`src/rtl/reset_release_sequencer.sv`:
```
// Releases per-subsystem resets one stage at a time once the fabric reset is up,
// waiting a settle delay and a ready acknowledge between stages; flags stuck or lost acks.
module reset_release_sequencer #(
  parameter int NUM_STAGES     = 4,
  parameter int DELAY_CYCLES   = 16,
  parameter int TIMEOUT_CYCLES = 1024
) (
  input  logic                  CLK,
  input  logic                  INTERNAL_RST,
  input  logic                  FABRIC_RESET_N,
  input  logic                  SOFT_RST_REQ,
  input  logic [NUM_STAGES-1:0] STAGE_ACK,
  output logic [NUM_STAGES-1:0] STAGE_RST_N,
  output logic                  ALL_READY,
  output logic                  TIMEOUT_ERR,
  output logic [2:0]            FAIL_STAGE
);

  typedef enum logic [2:0] {
    IDLE,
    DELAY,
    WAIT_ACK,
    DONE,
    ERROR
  } state_t;

  localparam logic [15:0] DELAY_LAST   = 16'(DELAY_CYCLES);
  localparam logic [15:0] TIMEOUT_LAST = 16'(TIMEOUT_CYCLES - 1);
  localparam logic [2:0]  LAST_STAGE   = 3'(NUM_STAGES - 1);

  logic [1:0]            sync;
  logic                  rel;
  logic                  abort;
  state_t                state, state_d;
  logic [2:0]            k, k_d;
  logic [15:0]           cnt, cnt_d;
  logic [NUM_STAGES-1:0] stage_mask;
  logic                  ack_k;
  logic [2:0]            lowest_drop;
  logic [NUM_STAGES-1:0] rst_n_d;
  logic                  ready_d, err_d;
  logic [2:0]            fail_d;

  // Two-flop synchroniser for the upstream fabric reset.
  always_ff @(posedge CLK or negedge INTERNAL_RST) begin
    if (!INTERNAL_RST) sync <= '0;
    else               sync <= {sync[0], FABRIC_RESET_N};
  end

  assign rel        = sync[1];
  assign abort      = !rel || SOFT_RST_REQ;
  assign stage_mask = NUM_STAGES'(1) << k;
  assign ack_k      = |(STAGE_ACK & stage_mask);

  always_comb begin
    lowest_drop = '0;
    for (int i = NUM_STAGES - 1; i >= 0; i--) begin
      if (!STAGE_ACK[i]) lowest_drop = 3'(i);
    end
  end

  always_comb begin
    // NOTE: every output of this block gets a default first so no path leaves a
    // value unassigned, which would otherwise infer a latch.
    state_d = state;
    k_d     = k;
    cnt_d   = cnt;
    rst_n_d = STAGE_RST_N;
    ready_d = ALL_READY;
    err_d   = TIMEOUT_ERR;
    fail_d  = FAIL_STAGE;

    if (abort) begin
      state_d = IDLE;
      k_d     = '0;
      cnt_d   = '0;
      rst_n_d = '0;
      ready_d = 1'b0;
      err_d   = 1'b0;
      fail_d  = '0;
    end else begin
      unique case (state)
        // The IDLE cycle counts as the first settle cycle of stage 0; later stages
        // spend that cycle on the ack handshake instead.
        IDLE: begin
          state_d = DELAY;
          cnt_d   = 16'd1;
        end
        DELAY: begin
          if (cnt == DELAY_LAST) begin
            rst_n_d = STAGE_RST_N | stage_mask;
            state_d = WAIT_ACK;
            cnt_d   = '0;
          end else begin
            cnt_d = cnt + 16'd1;
          end
        end
        WAIT_ACK: begin
          if (ack_k) begin
            cnt_d = '0;
            if (k == LAST_STAGE) begin
              state_d = DONE;
              ready_d = 1'b1;
            end else begin
              k_d     = k + 3'd1;
              state_d = DELAY;
            end
          end else if (cnt == TIMEOUT_LAST) begin
            state_d = ERROR;
            err_d   = 1'b1;
            fail_d  = k;
            rst_n_d = '0;
          end else begin
            cnt_d = cnt + 16'd1;
          end
        end
        DONE: begin
          if (!(&STAGE_ACK)) begin
            state_d = ERROR;
            err_d   = 1'b1;
            fail_d  = lowest_drop;
            ready_d = 1'b0;
            rst_n_d = '0;
          end
        end
        ERROR: begin
          rst_n_d = '0;
        end
        default: begin
          state_d = IDLE;
        end
      endcase
    end
  end

  always_ff @(posedge CLK or negedge INTERNAL_RST) begin
    // NOTE: sequential state uses non-blocking assignments so every flop samples
    // the pre-edge values, independent of statement order.
    if (!INTERNAL_RST) begin
      state       <= IDLE;
      k           <= '0;
      cnt         <= '0;
      STAGE_RST_N <= '0;
      ALL_READY   <= 1'b0;
      TIMEOUT_ERR <= 1'b0;
      FAIL_STAGE  <= '0;
    end else begin
      state       <= state_d;
      k           <= k_d;
      cnt         <= cnt_d;
      STAGE_RST_N <= rst_n_d;
      ALL_READY   <= ready_d;
      TIMEOUT_ERR <= err_d;
      FAIL_STAGE  <= fail_d;
    end
  end

endmodule

```
`config.mk`:
```
export PLATFORM = asap7
export DESIGN_NAME = reset_release_sequencer
export DESIGN_NICKNAME = d
export VERILOG_FILES = /design/src/rtl/reset_release_sequencer.sv
export SDC_FILE = /design/constraint.sdc
export NUM_CORES = 1
export LEC_CHECK = 0
export CAP_MARGIN = 20
export CORE_MARGIN = 1.2
export CORE_UTILIZATION = 57
export CORNER = TC
export CTS_CLUSTER_DIAMETER = 50
export DETAILED_ROUTE_END_ITERATION = 10
export DONT_BUFFER_PORTS = 1
export PLACE_DENSITY_LB_ADDON = 0.15
export SYNTH_ARGS = -nofsm -noshare
export SYNTH_HDL_FRONTEND = slang
export SYNTH_SLANG_ARGS = --single-unit
export TNS_END_PERCENT = 100
```
`constraint.sdc`:
```
# times in ps, capacitances in fF
create_clock -name CLK -period 329 [get_ports CLK]
set_input_delay 65.8 -clock CLK [delete_from_list [all_inputs] [get_ports CLK]]
set_output_delay 65.8 -clock CLK [all_outputs]
set_load 0.5 [all_outputs]
```
`asap7_excerpts/config.mk`:
```
# From asap7/config.mk (excerpt)
# The design's config.mk overrides what is set with ?=.
export DONT_USE_CELLS          = *x1p*_ASAP7* *xp*_ASAP7*
export DONT_USE_CELLS          += SDF* ICG*
export MIN_ROUTING_LAYER       ?= M2
export MIN_CLK_ROUTING_LAYER   ?= M4
export MAX_ROUTING_LAYER       ?= M7
```
`asap7_excerpts/tech.lef`:
```
# From asap7/lef/asap7_tech_1x_201209.lef (excerpt)
LAYER M1
  TYPE ROUTING ;
  DIRECTION VERTICAL ;
  PITCH 0.036 ;
  WIDTH 0.018 ;
END M1
LAYER M2
  TYPE ROUTING ;
  DIRECTION HORIZONTAL ;
  WIDTH 0.018 ;
  PITCH 0.045 0.036 ;
END M2
LAYER M3
  TYPE ROUTING ;
  DIRECTION VERTICAL ;
  PITCH 0.036 ;
  WIDTH 0.018 ;
END M3
LAYER M4
  TYPE ROUTING ;
  DIRECTION HORIZONTAL ;
  PITCH 0.048 ;
  WIDTH 0.024 ;
END M4
LAYER M5
  TYPE ROUTING ;
  DIRECTION VERTICAL ;
  PITCH 0.048 ;
  WIDTH 0.024 ;
END M5
LAYER M6
  TYPE ROUTING ;
  DIRECTION HORIZONTAL ;
  PITCH 0.064 ;
  WIDTH 0.032 ;
END M6
LAYER M7
  TYPE ROUTING ;
  DIRECTION VERTICAL ;
  PITCH 0.064 ;
  WIDTH 0.032 ;
  TYPE ROUTING ;
  DIRECTION VERTICAL ;
END M7
# From asap7/lef/asap7sc7p5t_28_R_1x_220121a.lef (excerpt)
SITE asap7sc7p5t
  CLASS CORE ;
  SIZE 0.054 BY 0.270 ;
END asap7sc7p5t
```
`asap7_excerpts/setRC.tcl`:
```
# From asap7/setRC.tcl (excerpt)
# kohm/um and fF/um, for estimates until the routed wires are extracted.
set_layer_rc -layer M2 -resistance 4.62311E-02 -capacitance 1.84542E-01
set_layer_rc -layer M3 -resistance 3.63251E-02 -capacitance 1.53955E-01
set_layer_rc -layer M4 -resistance 2.03083E-02 -capacitance 1.89434E-01
set_layer_rc -layer M5 -resistance 1.93005E-02 -capacitance 1.71593E-01
set_layer_rc -layer M6 -resistance 1.18619E-02 -capacitance 1.76146E-01
set_layer_rc -layer M7 -resistance 1.25311E-02 -capacitance 1.47030E-01
set_wire_rc -signal -resistance 3.23151E-02 -capacitance 1.73323E-01
set_wire_rc -clock -resistance 5.13971E-02 -capacitance 1.44549E-01
```
`asap7_excerpts/cells.lib`:
```
/* An excerpt, not the whole library; the values are those that the flow read. Cells: for some kinds
   of gate, the type with the most total area after synthesis. Some cells of the worst setup path
   after synthesis are included. Some of that path's arcs have their delay table, in full. All files
   have the units and conditions of the first. Everything else is left out. */
/* asap7/lib/NLDM/asap7sc7p5t_INVBUF_RVT_TT_nldm_220122.lib.gz */
library (asap7sc7p5t_INVBUF_RVT_TT_nldm_211120) {
  delay_model : table_lookup;
  capacitive_load_unit (1,ff);
  leakage_power_unit : "1pW";
  time_unit : "1ps";
  voltage_unit : "1V";
  input_threshold_pct_fall : 50;
  input_threshold_pct_rise : 50;
  nom_temperature : 25;
  nom_voltage : 0.7;
  output_threshold_pct_fall : 50;
  output_threshold_pct_rise : 50;
  slew_lower_threshold_pct_fall : 10;
  slew_lower_threshold_pct_rise : 10;
  slew_upper_threshold_pct_fall : 90;
  slew_upper_threshold_pct_rise : 90;
  operating_conditions (PVT_0P7V_25C) {
    process : 1;
    temperature : 25;
    voltage : 0.7;
  }
  cell (INVx1_ASAP7_75t_R) {
    area : 0.04374;
    leakage_power () {
      value : 51.1588;
    }
    pin (Y) {
      direction : output;
      function : "!A";
    }
    pin (A) {
      direction : input;
      capacitance : 0.619928;
    }
  }
}
/* asap7/lib/NLDM/asap7sc7p5t_OA_RVT_TT_nldm_211120.lib.gz */
library (asap7sc7p5t_OA_RVT_TT_nldm_211120) {
  lu_table_template (delay_template_7x7_x1) {
    variable_1 : input_net_transition;
    variable_2 : total_output_net_capacitance;
  }
  cell (OA21x2_ASAP7_75t_R) {
    area : 0.10206;
    leakage_power () {
      value : 177.822;
    }
    pin (Y) {
      direction : output;
      function : "(A1 * B) + (A2 * B)";
      timing () {
        related_pin : "A2";
        timing_sense : positive_unate;
        timing_type : combinational;
        cell_rise (delay_template_7x7_x1) {
          index_1 ("5, 10, 20, 40, 80, 160, 320");
          index_2 ("1.44, 2.88, 5.76, 11.52, 23.04, 46.08, 92.16");
          values ( \
            "20.4887, 24.1613, 30.5242, 42.2934, 65.2524, 110.895, 202.052", \
            "21.9589, 25.6327, 31.9927, 43.7654, 66.7226, 112.372, 203.535", \
            "25.0815, 28.7889, 35.1427, 46.9353, 69.8954, 115.543, 206.698", \
            "30.4579, 34.2161, 40.6171, 52.3912, 75.3931, 120.895, 212.078", \
            "37.5219, 41.3087, 47.7612, 59.6693, 82.7728, 128.479, 219.645", \
            "46.9983, 50.9958, 57.5729, 69.4294, 92.5003, 138.457, 229.699", \
            "59.203, 63.6629, 70.8794, 82.654, 105.725, 151.373, 243.092" \
          );
        }
      }
    }
    pin (A1) {
      direction : input;
      capacitance : 0.554684;
    }
    pin (A2) {
      direction : input;
      capacitance : 0.584891;
    }
    pin (B) {
      direction : input;
      capacitance : 0.572654;
    }
  }
}
/* asap7/lib/NLDM/asap7sc7p5t_SEQ_RVT_TT_nldm_220123.lib */
library (asap7sc7p5t_SEQ_RVT_TT_nldm_220123) {
  lu_table_template (delay_template_7x7) {
    variable_1 : input_net_transition;
    variable_2 : total_output_net_capacitance;
  }
  cell (DFFASRHQNx1_ASAP7_75t_R) {
    area : 0.37908;
    leakage_power () {
      value : 288.555;
    }
    pin (QN) {
      direction : output;
      function : "IQN";
      timing () {
        related_pin : "CLK";
        timing_sense : non_unate;
        timing_type : rising_edge;
        cell_fall (delay_template_7x7) {
          index_1 ("5, 10, 20, 40, 80, 160, 320");
          index_2 ("0.72, 1.44, 2.88, 5.76, 11.52, 23.04, 46.08");
          values ( \
            "52.3163, 58.133, 67.2161, 80.6453, 102.26, 141.037, 216.121", \
            "54.0278, 59.8579, 68.9454, 82.3745, 103.994, 142.767, 217.848", \
            "57.3852, 63.2169, 72.3062, 85.7377, 107.359, 146.133, 221.215", \
            "63.0432, 68.8819, 77.9739, 91.4094, 113.046, 151.79, 226.828", \
            "71.2421, 77.1001, 86.1947, 99.6339, 121.274, 160.028, 235.072", \
            "82.509, 88.3227, 97.4044, 110.844, 132.466, 171.227, 246.26", \
            "97.6352, 103.419, 112.47, 125.896, 147.549, 186.348, 261.403" \
          );
        }
      }
    }
    pin (CLK) {
      direction : input;
      capacitance : 0.462899;
    }
    pin (D) {
      direction : input;
      capacitance : 0.561679;
    }
    pin (RESETN) {
      direction : input;
      capacitance : 0.73979;
    }
    pin (SETN) {
      direction : input;
      capacitance : 1.07945;
    }
    ff (IQN,IQNN) {
      clear : "!SETN";
      clocked_on : "CLK";
      next_state : "!D";
      preset : "!RESETN";
    }
  }
}
/* asap7/lib/NLDM/asap7sc7p5t_SIMPLE_RVT_TT_nldm_211120.lib.gz */
library (asap7sc7p5t_SIMPLE_RVT_TT_nldm_211120) {
  lu_table_template (delay_template_7x7_x1) {
    variable_1 : input_net_transition;
    variable_2 : total_output_net_capacitance;
  }
  cell (AND5x1_ASAP7_75t_R) {
    area : 0.11664;
    pin (Y) {
      direction : output;
      function : "(A * B * C * D * E)";
      timing () {
        related_pin : "D";
        timing_sense : positive_unate;
        timing_type : combinational;
        cell_rise (delay_template_7x7_x1) {
          index_1 ("5, 10, 20, 40, 80, 160, 320");
          index_2 ("5.76, 11.52, 23.04, 46.08, 92.16, 184.32, 368.64");
          values ( \
            "60.1439, 83.6733, 129.345, 220.196, 401.77, 764.843, 1490.64", \
            "61.2407, 84.7712, 130.431, 221.31, 402.872, 765.945, 1491.74", \
            "63.0427, 86.5839, 132.24, 223.112, 404.687, 767.761, 1493.56", \
            "66.12, 89.6583, 135.326, 226.178, 407.766, 770.841, 1496.64", \
            "71.088, 94.7693, 140.462, 231.333, 412.904, 775.839, 1501.78", \
            "78.4799, 102.29, 148.416, 239.296, 420.842, 783.883, 1509.74", \
            "88.631, 112.76, 159.073, 249.875, 431.57, 794.397, 1520.23" \
          );
        }
      }
    }
    pin (A) {
      direction : input;
      capacitance : 0.515454;
    }
    pin (B) {
      direction : input;
      capacitance : 0.467662;
    }
    pin (C) {
      direction : input;
      capacitance : 0.466734;
    }
    pin (D) {
      direction : input;
      capacitance : 0.468173;
    }
    pin (E) {
      direction : input;
      capacitance : 0.505024;
    }
  }
  cell (NAND2x1_ASAP7_75t_R) {
    area : 0.08748;
    leakage_power () {
      value : 91.2355;
    }
    pin (Y) {
      direction : output;
      function : "(!A) + (!B)";
    }
    pin (A) {
      direction : input;
      capacitance : 0.990183;
    }
    pin (B) {
      direction : input;
      capacitance : 0.990331;
    }
  }
  cell (OR3x1_ASAP7_75t_R) {
    area : 0.08748;
    leakage_power () {
      value : 98.7865;
    }
    pin (Y) {
      direction : output;
      function : "(A) + (B) + (C)";
    }
    pin (A) {
      direction : input;
      capacitance : 0.591509;
    }
    pin (B) {
      direction : input;
      capacitance : 0.553062;
    }
    pin (C) {
      direction : input;
      capacitance : 0.553348;
    }
  }
}
```
* Cells and area after synthesis, for the excerpt's cell types
Instances and area:
- DFFASRHQNx1 | number 33, area 12.510 µm²
- OA21x2 | number 21, area 2.143 µm²
- NAND2x1 | number 19, area 1.662 µm²
- INVx1 | number 30, area 1.312 µm²
- OR3x1 | number 13, area 1.137 µm²
- AND5x1 | number 3, area 0.350 µm²
- types not in the excerpt (27) | number 101, area 11.270 µm²
- all cells | number 220, area 30.385 µm²

* Slew, load and delay along the worst setup path after synthesis
Ideal clock, no wire load.
Start of the path: path kind reg-to-reg, clock arrival at the launching flip-flop 0.0 ps
Arc by arc:
- DFFASRHQNx1 | timing arc CLK -> QN, transitions rise -> fall, slew at the input 0.0 ps, load capacitance 4.14 fF, cell delay 71.4 ps, arrival at the output 71.4 ps
- OR5x1 | timing arc D -> Y, transitions fall -> fall, slew at the input 46.2 ps, load capacitance 4.67 fF, cell delay 71.4 ps, arrival at the output 142.8 ps
- NOR2x2 | timing arc A -> Y, transitions fall -> rise, slew at the input 43.3 ps, load capacitance 4.35 fF, cell delay 24.4 ps, arrival at the output 167.2 ps
- AND3x4 | timing arc A -> Y, transitions rise -> rise, slew at the input 28.2 ps, load capacitance 2.46 fF, cell delay 31.3 ps, arrival at the output 198.5 ps
- AO21x1 | timing arc A2 -> Y, transitions rise -> rise, slew at the input 14.0 ps, load capacitance 1.20 fF, cell delay 21.7 ps, arrival at the output 220.2 ps
- BUFx6f | timing arc A -> Y, transitions rise -> rise, slew at the input 15.2 ps, load capacitance 6.04 fF, cell delay 20.8 ps, arrival at the output 241.0 ps
- AND5x1 | timing arc D -> Y, transitions rise -> rise, slew at the input 13.2 ps, load capacitance 0.58 fF, cell delay 40.7 ps, arrival at the output 281.7 ps
- OA21x2 | timing arc A2 -> Y, transitions rise -> rise, slew at the input 16.0 ps, load capacitance 0.56 fF, cell delay 21.6 ps, arrival at the output 303.2 ps
End of the path: arrival time 303.2 ps, data required time 310.1 ps, path slack 6.9 ps

==> impl_metrics.csv <==
group,metric,value,unit
status,status,"complete, no violations",
detailed_routing,drtAntennaViolNets,0,
cells_and_area,antenna_cells,0,
synth,synthCells,220,
floorplan,die_h,9.70,um
clock_tree,numClockSinks,33,
pwr,powerDensity,5540,mW/mm^2
detailed_routing,dr.pass1.iters,2,
timing,max_slew.worst_pin.slew,142,ps
floorplan,fp.dieW,9.70,um
detailed_routing,wl,523,um
run,cap_violations,0,
timing,fin_setup_tns,0,ps
cells_and_area,syn2layout_area_growth,17.4,%
clock_tree,cts_max_level,2,
timing,post-route-min-period,315,ps
timing,fin_ws,13.6,ps
place,hpwl,391,um
synth,synth.most_common_cell,"DFFASRHQNx1",
pwr,power.leakage,27.6,nW
place,gp_congestion,0.537,
global_route,track_usage,0.0717,
cells_and_area,nNetsFinal,284,
worst_setup_path,critical_path_class,"flop to flop",
cells_and_area,drive_gt1_frac,0.282,
synth,async_reset_ff_frac,1.00,
synth,synthFlopType,"DFFASRHQNx1",
synth,synthTopCellsByArea,"DFFASRHQNx1 41%, OA21x2 7.1%, OAI22x1 6.2%",
global_route,grt_first_pass_wirelength,913,um
worst_setup_path,worstReg2RegStart,"k[1]$_DFFE_PN0P_",
detailed_routing,vias_per_cell,6.67,
timing,setup_viol,0,
timing,slew_violations,0,
synth,synth.top_cell.area_share,0.412,
pwr,vdd_drop_max,1.67,mV
floorplan,die-area,94.1,um^2
worst_setup_path,crit_path_cell_trace,"INVx1, OA211x2, OA31x2, AO22x1, OR2x2, OAI22x1",
timing,finalHoldViolations,0,
worst_setup_path,crit_family,"compound AO/OA/AOI/OAI gates",
worst_setup_path,crit_fanout,12,
worst_setup_path,cp.arrival,346,ps
synth,synthTopCellsByCount,"33 x DFFASRHQNx1, 30 x INVx1, 21 x OA21x2, 19 x NAND2x1",
floorplan,io_pins,17,
timing,max_freq,3170,MHz
synth,netlist_area,30.4,um^2
min_path,hold_path_class,"input pin to flop",
detailed_routing,vias,2195,
worst_setup_path,critical_path_required,359,ps
timing,skew,5.72,ps
detailed_routing,drt_iter0_markers,50,
timing,rsz0062_at_grt,"false",
synth,synth_largest_area_cell,"DFFASRHQNx1",
timing,fin_crit_sh,0.959,
detailed_routing,drc,0,
clock_tree,clk_transition_reported_paths,31,ps
pwr,power,197,uW
synth,ys_seq_area_frac,0.412,
floorplan,core,50.8,um^2
worst_setup_path,startpoint_type,"flop",
global_route,grt_pass1_vias,2000,
timing,slew_headroom,0.555,
worst_setup_path,crit_path_start,"k[1]$_DFFE_PN0P_",
global_route,grt_max_degree,34,
detailed_routing,routedWlPerCell,1.59,um
global_route,overflow,0,
clock_tree,numCtsBuffers,5,
min_path,hold_start,"FABRIC_RESET_N",
worst_setup_path,path_buf_inv,1,
place,port_buffers,0,
synth,avgSynthCellArea,0.138,um^2
worst_setup_path,crit_path_top_delay_cell,"DFFASRHQNx1",
clock_tree,clock_latency,53,ps
clock_tree,clk_path_buf_depth,2,
synth,yosys_warnings,1,
worst_setup_path,end_kind,"flop",
timing,hold_ws,11.4,ps
floorplan,num_rows,26,
synth,synth_cell_types,33,
clock_tree,cts-root-buf,"BUFx2",
synth,ys_ff_latch,33,
place,pre_cts_ws,10.8,ps
clock_tree,tritoncts,"done",
worst_setup_path,slowest_delay,71,ps
floorplan,start_util,0.598,
state kept, by name (all words and copies together), names as in the netlist:
| signal | count |
|---|---|
| k | 3 |
| sync | 2 |
| STAGE_RST_N | 4 |
| TIMEOUT_ERR | 1 |
| cnt | 16 |
| ALL_READY | 1 |
| FAIL_STAGE | 3 |
| state | 3 |
final cells by class:
type                    instances  area [um^2]
repair buffers                 24         2.13
flip-flops and latches         33         12.5
tie cells                      33         1.44
inverters                      30         1.31
clock buffers                   8        0.846
well taps                      52         1.52
multi-input cells             149         15.9
fillers                       291         15.1
final timing paths:
check / cells after the start / end / slack, ps
min reg2reg: 1 / sync[1]$_DFF_PN0_ / 46
min: 1 / sync[0]$_DFF_PN0_ / 11
max in group asynchronous: 1 / state[0]$_DFFE_PN0P_ / 260
max: 6 / cnt[1]$_DFFE_PN0P_ / 14
min in group asynchronous: 1 / STAGE_RST_N[3]$_DFFE_PN0P_ / 32
max reg2reg: 6 / cnt[1]$_DFFE_PN0P_ / 14
repair_timing:
| action | 4_1_cts | 5_1_grt |
|---|---|---|
| hold buffers | 2 | 0 |
| gates resized for setup | 0 | 1 |
| setup buffers | 0 | 0 |
| endpoints found under the hold margin | 34 | 0 |
| setup endpoints to repair | 0 | 2 |
power breakdown:
part | internal (mW) | total (mW) | switching (mW)
Sequential | 0.0734 | 0.0756 | 0.00225
Clock | 0.0437 | 0.0834 | 0.0397
Combinational | 0.0157 | 0.0384 | 0.0226
cell usage in the layout, fill, tap and decap left out, types with 4 or more instances in the layout:
| cell type | count |
|---|---|
| NOR2x1 | 7 |
| DFFASRHQNx1 | 33 |
| BUFx3 | 21 |
| AO22x1 | 4 |
| NAND2x1 | 19 |
| OR3x1 | 13 |
| AND3x1 | 8 |
| BUFx2 | 8 |
| AOI21x1 | 5 |
| OAI22x1 | 13 |
| OA21x2 | 21 |
| TIEHIx1 | 33 |
| INVx1 | 30 |
| AO21x1 | 6 |
| AND4x1 | 8 |
| OR2x2 | 4 |
| AND2x2 | 12 |
layer usage:
metal / wire, um / GRT usage
M7: 0 / 0
M2: 206 / 0.173
M6: 0 / 0
M4: 41 / 0.0172
M3: 263 / 0.141
M5: 12 / 0.0178
per-stage QoR:
stage | cells | cell area, um^2 | util
after floorplan | 252 | 31.8 | -
after global placement | 319 | 34.7 | 0.682
after detailed placement | 319 | 34.7 | 0.682
after CTS | 329 | 35.6 | 0.702
after global routing | 329 | 35.7 | 0.702
final | 329 | 35.7 | 0.702
cells by family (layout without fill, tap and decap cells):
kind of cell,count (synthesis),in the layout,share of synthesized area
AOI/OAI and AO/OA,64,64,0.253
and+or+nand+nor,84,84,0.265
buffers and inverters,37,62,0.0638
DFF,33,33,0.412
xor gates and xnor gates,1,1,0.00528
other,1,33,0.00144
No activity file was read; power rests on OpenSTA's default activity.
